==> src/rtl/multicycle_ctrl.sv <==
// Multi-cycle RV32I sequencer: FETCH/DECODE/EXEC/MEM/WB over one shared
// instruction/data memory port with a req/ready handshake. Counts retired
// instructions and traps on illegal opcodes or memory timeouts.
module multicycle_ctrl #(
    parameter int INSTRET_W   = 32,
    parameter int MEM_TIMEOUT = 255
) (
    input  logic                 clk,
    input  logic                 rst,
    input  logic [6:0]           opCode,
    input  logic [2:0]           func3,
    input  logic [6:0]           func7,
    input  logic                 brTaken,
    input  logic                 memReady,
    output logic                 memReq,
    output logic                 memWr,
    output logic                 addrSrc,
    output logic [2:0]           dmCtrl,
    output logic                 irWr,
    output logic                 pcWr,
    output logic                 pcSrc,
    output logic                 ruWr,
    output logic [1:0]           ruDataWrSrc,
    output logic                 aluASrc,
    output logic                 aluBSrc,
    output logic [3:0]           aluOp,
    output logic [2:0]           immSrc,
    output logic                 retire,
    output logic [INSTRET_W-1:0] instret,
    output logic                 trap,
    output logic [1:0]           trapCause
);

    localparam logic [6:0] OP_R      = 7'b0110011;
    localparam logic [6:0] OP_I      = 7'b0010011;
    localparam logic [6:0] OP_LOAD   = 7'b0000011;
    localparam logic [6:0] OP_STORE  = 7'b0100011;
    localparam logic [6:0] OP_BRANCH = 7'b1100011;
    localparam logic [6:0] OP_JAL    = 7'b1101111;
    localparam logic [6:0] OP_JALR   = 7'b1100111;
    localparam logic [6:0] OP_LUI    = 7'b0110111;
    localparam logic [6:0] OP_AUIPC  = 7'b0010111;

    localparam logic [1:0] CAUSE_ILLEGAL = 2'b01;
    localparam logic [1:0] CAUSE_TIMEOUT = 2'b10;

    // Wait counter only needs to reach the limit; it saturates at all-ones.
    localparam int              WAIT_W     = (MEM_TIMEOUT < 2) ? 1 : $clog2(MEM_TIMEOUT + 1);
    localparam logic [WAIT_W-1:0] WAIT_LIMIT = WAIT_W'(MEM_TIMEOUT);
    localparam logic [WAIT_W-1:0] WAIT_MAX   = '1;

    typedef enum logic [2:0] {
        S_FETCH, S_DECODE, S_EXEC, S_MEM, S_WB, S_TRAP
    } state_t;

    state_t            state;
    state_t            state_next;
    logic [WAIT_W-1:0] wait_cnt;
    logic              timed_out;
    logic              entering_wait;
    logic              trap_set;
    logic [1:0]        trap_cause_next;

    // A pending request gives up only when the limit is reached with no ready.
    assign timed_out     = (MEM_TIMEOUT != 0) && (wait_cnt == WAIT_LIMIT) && !memReady;
    assign entering_wait = (state_next != state) &&
                           ((state_next == S_FETCH) || (state_next == S_MEM));

    // Next-state and control decode; everything is held at zero during reset.
    always_comb begin
        // NOTE: every output gets a default before the case so no path leaves
        // a signal unassigned, which would otherwise infer a latch.
        // NOTE: combinational logic uses blocking '=' so later lines see the
        // defaults just written above.
        state_next      = state;
        trap_set        = 1'b0;
        trap_cause_next = 2'b00;
        memReq          = 1'b0;
        memWr           = 1'b0;
        addrSrc         = 1'b0;
        dmCtrl          = 3'b000;
        irWr            = 1'b0;
        pcWr            = 1'b0;
        pcSrc           = 1'b0;
        ruWr            = 1'b0;
        ruDataWrSrc     = 2'b00;
        aluASrc         = 1'b0;
        aluBSrc         = 1'b0;
        aluOp           = 4'b0000;
        immSrc          = 3'b000;
        retire          = 1'b0;

        if (!rst) begin
            case (state)
                S_FETCH: begin
                    memReq = 1'b1;
                    if (memReady) begin
                        irWr       = 1'b1;
                        pcWr       = 1'b1;
                        state_next = S_DECODE;
                    end else if (timed_out) begin
                        trap_set        = 1'b1;
                        trap_cause_next = CAUSE_TIMEOUT;
                        state_next      = S_TRAP;
                    end
                end
                S_DECODE: begin
                    case (opCode)
                        OP_R, OP_I, OP_LOAD, OP_STORE, OP_BRANCH,
                        OP_JAL, OP_JALR, OP_LUI, OP_AUIPC: state_next = S_EXEC;
                        default: begin
                            trap_set        = 1'b1;
                            trap_cause_next = CAUSE_ILLEGAL;
                            state_next      = S_TRAP;
                        end
                    endcase
                end
                S_EXEC: begin
                    case (opCode)
                        OP_R: begin
                            aluOp      = {func7[5], func3};
                            state_next = S_WB;
                        end
                        OP_I: begin
                            // Only the shift-right pair uses func7[5] as alt.
                            aluBSrc    = 1'b1;
                            aluOp      = {func7[5] & (func3 == 3'b101), func3};
                            state_next = S_WB;
                        end
                        OP_LOAD: begin
                            aluBSrc    = 1'b1;
                            state_next = S_MEM;
                        end
                        OP_STORE: begin
                            aluBSrc    = 1'b1;
                            immSrc     = 3'b001;
                            state_next = S_MEM;
                        end
                        OP_BRANCH: begin
                            aluASrc    = 1'b1;
                            aluBSrc    = 1'b1;
                            immSrc     = 3'b101;
                            pcSrc      = 1'b1;
                            pcWr       = brTaken;
                            retire     = 1'b1;
                            state_next = S_FETCH;
                        end
                        OP_JAL, OP_JALR: begin
                            aluASrc     = (opCode == OP_JAL);
                            aluBSrc     = 1'b1;
                            immSrc      = (opCode == OP_JAL) ? 3'b110 : 3'b000;
                            pcWr        = 1'b1;
                            pcSrc       = 1'b1;
                            ruWr        = 1'b1;
                            ruDataWrSrc = 2'b10;
                            retire      = 1'b1;
                            state_next  = S_FETCH;
                        end
                        OP_LUI: begin
                            ruWr        = 1'b1;
                            ruDataWrSrc = 2'b11;
                            immSrc      = 3'b010;
                            retire      = 1'b1;
                            state_next  = S_FETCH;
                        end
                        OP_AUIPC: begin
                            aluASrc    = 1'b1;
                            aluBSrc    = 1'b1;
                            immSrc     = 3'b010;
                            state_next = S_WB;
                        end
                        default: begin
                            trap_set        = 1'b1;
                            trap_cause_next = CAUSE_ILLEGAL;
                            state_next      = S_TRAP;
                        end
                    endcase
                end
                S_MEM: begin
                    memReq  = 1'b1;
                    addrSrc = 1'b1;
                    memWr   = (opCode == OP_STORE);
                    dmCtrl  = func3;
                    if (memReady) begin
                        if (opCode == OP_STORE) begin
                            retire     = 1'b1;
                            state_next = S_FETCH;
                        end else begin
                            state_next = S_WB;
                        end
                    end else if (timed_out) begin
                        trap_set        = 1'b1;
                        trap_cause_next = CAUSE_TIMEOUT;
                        state_next      = S_TRAP;
                    end
                end
                S_WB: begin
                    ruWr        = 1'b1;
                    ruDataWrSrc = (opCode == OP_LOAD) ? 2'b01 : 2'b00;
                    retire      = 1'b1;
                    state_next  = S_FETCH;
                end
                S_TRAP: begin
                    state_next = S_TRAP;
                end
                default: state_next = S_FETCH;
            endcase
        end
    end

    // State register.
    always_ff @(posedge clk) begin
        // NOTE: registers use non-blocking '<=' so every flop samples the
        // pre-edge values regardless of statement order.
        if (rst) state <= S_FETCH;
        else     state <= state_next;
    end

    // Memory wait counter: cleared on entering FETCH/MEM, counts stalled cycles.
    always_ff @(posedge clk) begin
        if (rst)                                             wait_cnt <= '0;
        else if (entering_wait)                              wait_cnt <= '0;
        else if (memReq && !memReady && wait_cnt != WAIT_MAX) wait_cnt <= wait_cnt + WAIT_W'(1);
    end

    // Retired-instruction counter, wraps naturally.
    always_ff @(posedge clk) begin
        if (rst)         instret <= '0;
        else if (retire) instret <= instret + INSTRET_W'(1);
    end

    // Sticky trap flag and cause; only reset clears them.
    always_ff @(posedge clk) begin
        if (rst) begin
            trap      <= 1'b0;
            trapCause <= 2'b00;
        end else if (trap_set) begin
            trap      <= 1'b1;
            trapCause <= trap_cause_next;
        end
    end

endmodule

==> config.mk <==
export PLATFORM = ihp-sg13g2
export DESIGN_NAME = multicycle_ctrl
export DESIGN_NICKNAME = d
export VERILOG_FILES = /design/src/rtl/multicycle_ctrl.sv
export SDC_FILE = /design/constraint.sdc
export NUM_CORES = 1
export LEC_CHECK = 0
export ABC_AREA = 1
export BUFFER_PORTS_ARGS = -buffer_cell sg13g2_buf_4
export CAP_MARGIN = 0
export CORE_ASPECT_RATIO = 2
export CORE_MARGIN = 20
export CORE_UTILIZATION = 40
export CTS_BUF_LIST = sg13g2_buf_8
export CTS_CLUSTER_DIAMETER = 80
export DETAILED_ROUTE_END_ITERATION = 8
export PLACE_DENSITY = 0.67
export SLEW_MARGIN = 40
export SYNTH_ARGS = -nofsm -noshare
export SYNTH_HDL_FRONTEND = slang
export SYNTH_SLANG_ARGS = --single-unit
==> constraint.sdc <==
create_clock -name clk -period 1.6 [get_ports clk]
set_clock_uncertainty 0.2 [all_clocks]
set_input_delay 0.16 -clock clk [delete_from_list [all_inputs] [get_ports clk]]
set_output_delay 0.16 -clock clk [all_outputs]
set_load 0.005 [all_outputs]
==> impl_results.md, run 1 <==
* Sequential area share after synthesis at 45.5%
* Worst setup path startpoint: state[1]$_SDFF_PP0_
* Die area at 23400 µm²
* P&R area growth vs syn at 60.9%
* Post-synth top area share at between 40% and 50%
* CTS Sinks at 46
* Outcome: complete, but fails checks
* Synth Cell Area at 4960 µm²
* DRT Pass-1 Iters at 4
* Placed instance area at 7130 µm²
* Post-synth top area cell: dfrbpq_1
* P_leak at 0.285 µW
* Grt ovf at 0
* Slew Viols, Final at 0
* Final Hold Violating Endpoints at 0
* Synth warn at 1
* R2R Path Start: state[1]$_SDFF_PP0_
* Syn Inst Count at 374
* Avg Vias per Cell at between 4 and 5
* Routability cong. at 0.568
* Pre-CTS WS at -229 ps
* # Taps at 0
* Clock Pin Slew Worst Setup and Hold Paths at 30 ps
* Top_reg_cell synth: dfrbpq_1
* Critical path arrival at 1480 ps
* Most instantiated cells after synthesis: 61 x nand2_1, 54 x inv_1, 47 x nor2_1
* CP Launch Type: register
* Core outline area at approximately 12000 µm²
* Synth Register Bits at 46
* RSZ-0062 raised after global routing: true
* Largest net degree at the start of global routing at 9
* Worst-Margin Slew at around 230 ps
* Final core occ at 67.4%
* First-pass GRT wire length at 18.8 mm
* Min cycle time layout at 1640 ps
* TritonCTS clock tree: built
* Worst Setup Path Type: reg2reg
* Sequential share of power at 62.5%
* Tcrit/Tclk final at 102%
* HP Start: trapCause[1]$_SDFFE_PP0P_
* IO Pins at 78
* Max Cap Violations at 0
* Max-fanout violation count at 0
* Fin worst setup slack at -36.4 ps
* Most frequent cell after synthesis: nand2_1
* Row cnt at 40
* DIE WIDTH at 119 µm
* Die height at 197 µm
* Failing checks: negative setup slack
* Post-DRT Antenna Nets at 0
* Area contributors post-synth: dfrbpq_1 45%, nand2_1 8.9%, nor2_1 6.9%
* Logic pwr share at 9.2%
* Clk root buf: buf_8
* DR vias at 3181
* Worst Hold Class: reg2reg
* WL final at around 12 mm
* Pint at 2110 µW
* Sw Pwr at between 400 and 500 µW
* CTS HTree Levels at 3
* Total track usage at 7.20%
* Initial antenna violation count at 0
* Pwr/cell area at approximately 320 nW/µm²
* Vias in the first global route at about 3000
* Bufs on Longest Clock Path at 2
* Design area at 7980 µm²
* Cts hold-fix bufs at 0
* Crit. End Element: register
* Nets at about 660
* Syn_area_per_cell at 13.3 µm²
* Ratio of cells with drive above 1 in the final layout at 30.6%
* Max_slew headroom at 90.7%
* Starting Density at 41.9%
* I/O Buffers at 71
* CTS buffer count at 9
* Worst-Skew Late Latency at 170 ps
* Req. time, crit path at ~1500 ps
* Remaining DRCs at 0
* DPL Wire Length at ~10 mm
* Distinct cell type count after synthesis at 28
* Fmax achieved at 611 MHz
* Final setup fails at 16
* Worst VDD drop at 2.50 mV
* Switching share of total power at around 17%
* Clk pwr share at 28.4%
* Avg WL per Cell at 19.2 µm
* Worst-path fanout max at 8
* Iter 0 DRT Violations at 164
* # diodes at 0
-- critical path: stages (launching register included) --
cell and delay (ps):
dfrbpq_2 210, buf_2 90, buf_8 70, nor3_2 120, buf_1 110, inv_2 40, nand2_1 40, nand4_1 180
nand4_1 80, o21ai_1 70, nand2_1 60, nor2_2 40, buf_8 90, nor3_2 80
-- metrics by stage --
| step | setup TNS [ps] | hold WS (ps) | power (µW) | instances |
|---|---|---|---|---|
| after CTS | -97.7 | 84.0 | 2520 | 627 |
| after floorplan | -151 | 80.7 | 1690 | 419 |
| after global placement | -3210 | 96.4 | 1780 | 600 |
| after global routing | -3250 | 105 | 2620 | 641 |
| final | -326 | 107 | 2540 | 641 |
| after detailed placement | -3910 | 103 | 1790 | 600 |
-- cells in the final DEF, fill, tap and decap left out --
cell type	count
nand2_2	23
a21oi_2	3
nand2b_2	1
buf_1	117
dfrbpq_2	7
o21ai_1	11
a21oi_1	27
inv_1	52
a221oi_1	1
buf_2	19
nor2_1	31
nor3_1	17
nor2_2	21
and3_1	1
nand2b_1	6
nor3_2	21
nand2_1	43
xnor2_1	5
nand3_1	21
nand4_1	13
a21o_1	1
inv_2	9
nand3b_1	1
inv_4	2
buf_4	72
and2_1	3
tiehi	46
nor2b_1	6
dfrbpq_1	39
buf_8	14
xor2_1	2
nor2b_2	4
nor4_1	2
-- cell type report --
cell class | instances | area (µm²)
multi-input combinational | 264 | 2610
inverter | 56 | 332
fill | 652 | 3850
sequential | 46 | 2270
timing repair buffer | 213 | 2180
clock inverter | 7 | 38.1
clock buffer | 9 | 212
tie | 46 | 334
-- kinds of logic after synthesis --
kind of cell              synth area share [%]
AOI/OAI and AO/OA                         8.05
xor gates and xnor gates                  2.05
buffers and inverters                     7.54
DFF                                       45.5
other                                    0.146
and+or+nand+nor                           36.7
-- power by group through the flow --
| stage | Combinational [µW] | Sequential, µW | Clock (µW) |
|---|---|---|---|
| after floorplan | 91.0 | 1600 | 0 |
| after global placement | 183 | 1600 | 0 |
| after detailed placement | 187 | 1600 | 0 |
| after CTS | 195 | 1580 | 741 |
| after global routing | 256 | 1590 | 780 |
| final | 233 | 1590 | 720 |
-- layer usage --
layer | share of wire, % | global-route usage, % | routed length, µm
Metal2 | 59 | 21.2 | 7230
Metal3 | 36 | 8.91 | 4400
Metal4 | 5.2 | 0.181 | 642
Metal5 | 0 | 0 | 0
-- registers in the layout, indices dropped and copies added, names as in the netlist --
| register | flops |
|---|---|
| trapCause | 2 |
| state | 3 |
| trap | 1 |
| instret | 32 |
| wait_cnt | 8 |
-- repair_timing --
action | in CTS | in global routing
resized for setup | 12 | 82
endpoints found under the setup margin | 27 | 43
setup buffers | 11 | 22
gates cloned | 0 | 0
pin swaps | 13 | 20
-- path summary, 6_finish.rpt --
check	end	depth (start not counted)	slack, ps
worst max register to register	wait_cnt[6]$_SDFFE_PP0P_	13	-40
worst min register to register	trapCause[1]$_SDFFE_PP0P_	2	110
worst max-delay path	wait_cnt[6]$_SDFFE_PP0P_	13	-40
worst min-delay path	trapCause[1]$_SDFFE_PP0P_	2	110
Power figures use the tool's default switching activity.
==> run 2: changes to the inputs <==
Settings changed: ABC_AREA 1 to 0, PLACE_DENSITY 0.67 to 0.65.
==> impl_results.md, run 2 <==
* Outcome: complete, no violations
* Max_slew headroom at 87.7% (-3.1 points)
* Post-synth top area cell: dfrbpq_1
* Clk root buf: buf_8
* Most instantiated cells after synthesis: 50 x nor2_1, 46 x dfrbpq_1, 28 x mux2_1, 28 x nor2b_1, 28 x nor3_1
* CP Launch Type: register
* Metal2 WL at 7.57 mm (+4.7%)
* Metal4 wire length at 730 µm (+14%)
* Metal2 usage at 19.8% (-1.5 points)
* Avg Vias per Cell at 5.59 (+13%)
* DIE WIDTH at 125 µm (+4.9%)
* Slew Viols, Final at 0 (unchanged)
* Synth Register Bits at 46 (unchanged)
* Min cycle time layout at 1590 ps (-45.1 ps)
* Worst Hold Class: reg2reg
* IO Pins at 78 (unchanged)
* Metal3 routed wirelength at 4.69 mm (+6.5%)
* Tcrit/Tclk final at 99.5% (-2.8 points)
* Distinct cell type count after synthesis at 34 (+21%)
* Crit. End Element: register
* Post-synth top area share at 39.4% (-6.0 points)
* Iter 0 DRT Violations at 132 (-20%)
* CTS Sinks at 46 (unchanged)
* Worst setup path startpoint: state[2]$_SDFF_PP0_
* Vias in the first global route at 3065 (+0.59%)
* Max Cap Violations at 0 (unchanged)
* WL final at 13.0 mm (+5.8%)
* Final Hold Violating Endpoints at 0 (unchanged)
* Final core occ at 58.8% (-8.7 points)
* RSZ-0062 raised after global routing: true
* Top flop regs: instret: 32 flops, wait_cnt: 8 flops, state: 3 flops
* Ratio of cells with drive above 1 in the final layout at 24.8% (-5.7 points)
* Max FFs per register at 32 (unchanged)
* Worst-Skew Late Latency at 170 ps (about the same)
* HP Start: trapCause[0]$_SDFFE_PP0P_
* Bufs on Longest Clock Path at 2 (unchanged)
* Fillers at 806 (+24%)
* Post-DRT Antenna Nets at 0 (unchanged)
* Final setup fails at 0 (-16)
* Total track usage at 6.73% (-0.47 points)
* Row cnt at 44 (+10%)
* Grt ovf at 0 (unchanged)
* Die height at 209 µm (+5.9%)
* Clock Pin Slew Worst Setup and Hold Paths at 30 ps (about the same)
* Worst VDD drop at 3.51 mV (+40%)
* Most common cell after layout, fill and taps aside: buf_1
* R2r setup slk at 9 ps (+50 ps)
* Core outline area at 14000 µm² (+18%)
* Area contributors post-synth: dfrbpq_1 39%, mux2_1 8.9%, nor2_1 6.3%
* Die area at 26000 µm² (+11%)
* DRT Pass-1 Iters at 4 (unchanged)
* Commonest cells after routing, fill and taps aside: 76 x buf_1, 71 x buf_4, 49 x nor2_1
* Routability cong. at 0.542 (-4.5%)
* Post-Place Cells at 562 (-6.3%)
* WHS at 109 ps (+2.15 ps)
* Top_reg_cell synth: dfrbpq_1
* Metal3 usage at 8.52% (-0.39 points)
* Synth Cell Area at 5720 µm² (+15%)
* Worst-Margin Slew at 309 ps (+76.7 ps)
* Initial antenna violation count at 0 (unchanged)
* # Taps at 0 (unchanged)
* P&R area growth vs syn at 43.7%
* Remaining DRCs at 0 (unchanged)
* TritonCTS clock tree: built
* First-pass GRT wire length at 19.8 mm (+5.2%)
* Sequential area share after synthesis at 39.4% (-6.0 points)
* Busiest grt layer: Metal2
* Finished Layout Cells at 580 (-9.5%)
* Fmax achieved at 628 MHz (+2.8%)
* P_leak at 0.407 µW (+43%)
* Pwr/cell area at 304 nW/µm² (-4.3%)
* Nets at 601 (-8.5%)
* CTS HTree Levels at 3 (unchanged)
* Syn Inst Count at 375 (+0.27%)
* DR vias at 3245 (+2.0%)
* Synth warn at 1 (unchanged)
* I/O Buffers at 71 (unchanged)
* Worst-path fanout max at 8 (unchanged)
* Req. time, crit path at 1450 ps (about the same)
* Starting Density at 40.9% (-0.99 points)
* DPL Wire Length at 10.6 mm (+6.3%)
* Avg WL per Cell at 22.4 µm (+17%)
* Largest net degree at the start of global routing at 9 (unchanged)
* Worst Setup Path Type: reg2reg
* Max-fanout violation count at 0 (unchanged)
* Critical path arrival at 1440 ps (-40 ps)
* Largest register by flop count: instret
* Metal4 Use GR at 0% (-0.18 points)
* Syn_area_per_cell at 15.2 µm² (+15%)
* R2R Path Start: state[2]$_SDFF_PP0_
* CTS buffer count at 9 (unchanged)
* # diodes at 0 (unchanged)
* Most frequent cell after synthesis: nor2_1
[run 2: cell count changes after synthesis, sizes merged, moves of 6 or more]
| cell | change |
|---|---|
| nand2 | -55 |
| buf | +17 |
| nor4 | +21 |
| nand3b | +6 |
| inv | -37 |
| nor2b | +18 |
| and2 | +6 |
| or2 | +11 |
| mux2 | +28 |
| nor3 | -10 |
| a21oi | -13 |
[run 2: worst max-delay path, cell delays in order, from the launching register on]
cell and delay, ps:
dfrbpq_1 180, or2_1 130, buf_2 90, nor2_2 50
nand3_1 110, and3_1 130, buf_8 100, buf_4 100
nor4_2 170, mux2_1 200
[run 2: cell families after synthesis]
logic type,after synthesis,synth area share (%)
flops,46,39.4
mux,28,8.89
other cells,1,0.127
xor+xnor,6,1.52
simple gates,216,37.9
compound gates,35,6.03
buf+inv,43,6.06
[run 2: layout make-up]
class	instances	area, µm²	area share, %
flip-flops and latches	46	2260	27.5
clock buffers	9	212	2.59
inverters	19	116	1.41
multi-input cells	285	3230	39.3
repair buffers	173	2060	25.1
tie cells	46	334	4.07
clock inverters	2	10.9	0.133
[run 2: final timing paths]
path                                                  end  depth (start not counted)
worst min-delay path            trapCause[0]$_SDFFE_PP0P_                          2
worst min register to register  trapCause[0]$_SDFFE_PP0P_                          2
worst max-delay path             instret[13]$_SDFFE_PP0P_                          9
worst max register to register   instret[13]$_SDFFE_PP0P_                          9
[run 2: metrics by stage]
| step | power [µW] | TNS (ps) | worst slack [ps] | instance area, µm² |
|---|---|---|---|---|
| floorplan | 1700 | 0 | 0.660 | 6040 |
| global placement | 1790 | -1200 | -71.4 | 7620 |
| detailed placement | 1790 | -1170 | -81.2 | 7620 |
| CTS | 2500 | -361 | -60.4 | 7910 |
| global route | 2590 | -948 | -89.9 | 8210 |
| finish | 2500 | 0 | 8.70 | 8210 |
[run 2: what timing repair did]
item,CTS,global route
gates resized for setup,8,35
pin swaps,4,21
gates cloned,0,0
hold buffers,0,0
setup buffers,1,7
endpoints found under the hold margin,0,0
setup endpoints to repair,30,44
[run 2: power by group]
part           internal [µW]  total, µW  switching [µW]
sequential              1570       1580            7.81
clock                    417        698             280
combinational            103        221             118
total                   2090       2500             406
[run 2: layer usage]
metal	vias to the layer above	share of wire [%]
Metal5	-	0
Metal4	0	5.6
Metal3	98	36
Metal2	1432	58
Metal1	1715	-
==> run 3: changes to the inputs <==
--- a/config.mk
+++ b/config.mk
@@ -8,3 +8,2 @@
 export ABC_AREA = 0
-export BUFFER_PORTS_ARGS = -buffer_cell sg13g2_buf_4
 export CAP_MARGIN = 0
@@ -16,3 +15,4 @@
 export DETAILED_ROUTE_END_ITERATION = 8
-export PLACE_DENSITY = 0.65
+export DONT_BUFFER_PORTS = 1
+export PLACE_DENSITY = 0.58
 export SLEW_MARGIN = 40
==> constraint.sdc (replaced) <==
create_clock -name clk -period 1.6 [get_ports clk]
set_clock_uncertainty 0.2 [all_clocks]
set_input_delay 0.32 -clock clk [delete_from_list [all_inputs] [get_ports clk]]
set_output_delay 0.32 -clock clk [all_outputs]
set_load 0.005 [all_outputs]
==> impl_results.md, run 3 (synthesized netlist as in run 2, its figures left out) <==
* Outcome: complete, but fails checks
* Failing checks: negative setup slack
* Worst Setup Path Type: in2out
* Ratio of cells with drive above 1 in the final layout at 15.6% (-9.2 points)
* Max Cap Violations at 0 (unchanged)
* Fmax achieved at 605 MHz (-3.7%)
* DR vias at 2915 (-10%)
* Reg2Reg Depth at 9 (unchanged)
* # diodes at 0 (unchanged)
* IO Pins at 78 (unchanged)
* Avg Vias per Cell at 5.84 (+4.4%)
* R2R Path Start: state[0]$_SDFF_PP0_
* CP max-delay cell: nand3_1
* Max-fanout violation count at 0 (unchanged)
* Clk root buf: buf_8
* Critical Path Sink: retire
* CP Buf/Inv Count at 3 (unchanged)
* Routability cong. at 0.558 (+2.9%)
* Slew Viols, Final at 0 (unchanged)
* Worst-Margin Slew at 205 ps (-104 ps)
* Largest net degree at the start of global routing at 78 (+69)
* DRT Pass-1 Iters at 4 (unchanged)
* Post-DRT Antenna Nets at 0 (unchanged)
* Largest register by flop count: instret
* Req. time, crit path at 1080 ps (-370 ps)
* Initial antenna violation count at 0 (unchanged)
* CTS buffer count at 9 (unchanged)
* Die area at 26000 µm² (unchanged)
* Fin worst setup slack at -52.8 ps (-61.5 ps)
* Iter 0 DRT Violations at 167 (+27%)
* Tcrit/Tclk final at 103% (+3.8 points)
* Clock Pin Slew Worst Setup and Hold Paths at 30 ps (about the same)
* Core outline area at 14000 µm² (unchanged)
* Commonest cells after routing, fill and taps aside: 67 x buf_1, 49 x nor2_1, 46 x tiehi
* Pwr/cell area at 343 nW/µm² (+13%)
* CP peak stage delay at 150 ps (-50 ps)
* Fillers at 853 (+5.8%)
* CP Launch Type: input port
* Worst VDD drop at 3.20 mV (-9.0%)
* Starting Density at 40.9% (unchanged)
* P_leak at 0.447 µW (+9.9%)
* Grt ovf at 0 (unchanged)
* Final Hold Violating Endpoints at 0 (unchanged)
* Hold Path Depth at 1 (-1)
* Min cycle time layout at 1650 ps (+61.5 ps)
* Worst-Skew Late Latency at 180 ps (about the same)
* Critical path's most frequent cell: buf_4
* Remaining DRCs at 0 (unchanged)
* CTS HTree Levels at 3 (unchanged)
* Most common cell after layout, fill and taps aside: buf_1
* Placed instance area at 6480 µm² (-15%)
* Total track usage at 6.52% (-0.21 points)
* First-pass GRT wire length at 18.9 mm (-4.3%)
* Crit. End Element: output port
* Avg WL per Cell at 24.7 µm (+10%)
* P&R area growth vs syn at 25.0%
* Final setup fails at 6 (+6)
* I/O Buffers at 0 (-100%)
* CTS Sinks at 46 (unchanged)
* Design area at 7150 µm² (-13%)
* WL final at 12.3 mm (-5.3%)
* Worst setup path startpoint: opCode[2]
* Worst path top cell family by delay: simple AND/OR/NAND/NOR gates
* # Taps at 0 (unchanged)
* Worst flop-to-flop path endpoint: instret[22]$_SDFFE_PP0P_
* Final core occ at 51.2% (-7.6 points)
* Bufs on Longest Clock Path at 2 (unchanged)
* DPL Wire Length at 9.70 mm (-8.7%)
* Instance count on the critical path at 7 (-2)
* Die height at 209 µm (unchanged)
* TritonCTS clock tree: built
* DIE WIDTH at 125 µm (unchanged)
* RSZ-0062 raised after global routing: true
* Row cnt at 44 (unchanged)
* Max FFs per register at 32 (unchanged)
* R2r setup slk at 20 ps (about the same)
* Worst-path fanout max at 9 (+1)
* Max_slew headroom at 91.8% (+4.2 points)
* Worst Hold Class: in2reg
* Vias in the first global route at 2737 (-11%)
* Critical path arrival at 1130 ps (-310 ps)
* Cts hold-fix bufs at 0 (unchanged)
* Cell Chain, Critical Path: nand3b_1 > nor4_2 > nand3_1 > and3_2 > buf_4 > inv_2 > buf_4
* Nets at 520 (-13%)
* Top flop regs: instret: 32 flops, wait_cnt: 8 flops, state: 3 flops
==> run 3: how the worst min path moves through the flow <==
stage | end | from
after global routing | state[2]$_SDFF_PP0_ | rst
after detailed placement | trapCause[0]$_SDFFE_PP0P_ | trapCause[0]$_SDFFE_PP0P_
after floorplan | wait_cnt[7]$_SDFFE_PP0P_ | wait_cnt[7]$_SDFFE_PP0P_
final | state[2]$_SDFF_PP0_ | rst
after global placement | trapCause[0]$_SDFFE_PP0P_ | trapCause[0]$_SDFFE_PP0P_
after CTS | state[2]$_SDFF_PP0_ | rst
==> run 3: cell type report <==
class	instances	area [µm²]	area share (%)
Clock inverter	2	10.9	0.152
Sequential cell	46	2260	31.6
Multi-Input combinational cell	285	3260	45.7
Clock buffer	9	212	2.97
Inverter	19	105	1.47
Tie cell	46	334	4.67
Timing Repair Buffer	92	965	13.5
==> run 3: report_power, final <==
part	switching [µW]	internal, µW	total, µW
combinational	87.1	73.2	160
clock	296	417	713
sequential	5.87	1570	1580
total	389	2060	2450
==> run 3: routing by layer <==
metal / track usage [%] / wire [µm]
Metal5: 0 / 0
Metal4: 0 / 509
Metal3: 7.94 / 4420
Metal2: 19.6 / 7370
==> run 3: timing repair <==
action,in CTS,in global routing
setup buffers,3,11
resized for setup,20,26
endpoints found under the setup margin,39,42
pin swaps,14,21
==> run 3: metrics by stage <==
stage          hold WS, ps  setup WS (ps)  power [µW]  cells  TNS, ps
6_report              12.7          -52.8        2450    499    -96.5
5_1_grt               27.0           -133        2540    499    -1690
4_1_cts               28.0          -76.3        2450    488     -670
3_5_place_dp           121           -186        1720    475    -5380
3_3_place_gp           117           -188        1720    475    -5240
2_1_floorplan         90.5          -70.1        1700    420     -969
==> run 3: worst register-to-register path, stage by stage (launching register included) <==
cell and delay [ps]:
dfrbpq_1 200, buf_1 120, nor2_1 70, nand3b_1 130, and3_2 160, buf_8 90
buf_16 80, buf_8 70, nor4_2 150, mux2_1 190
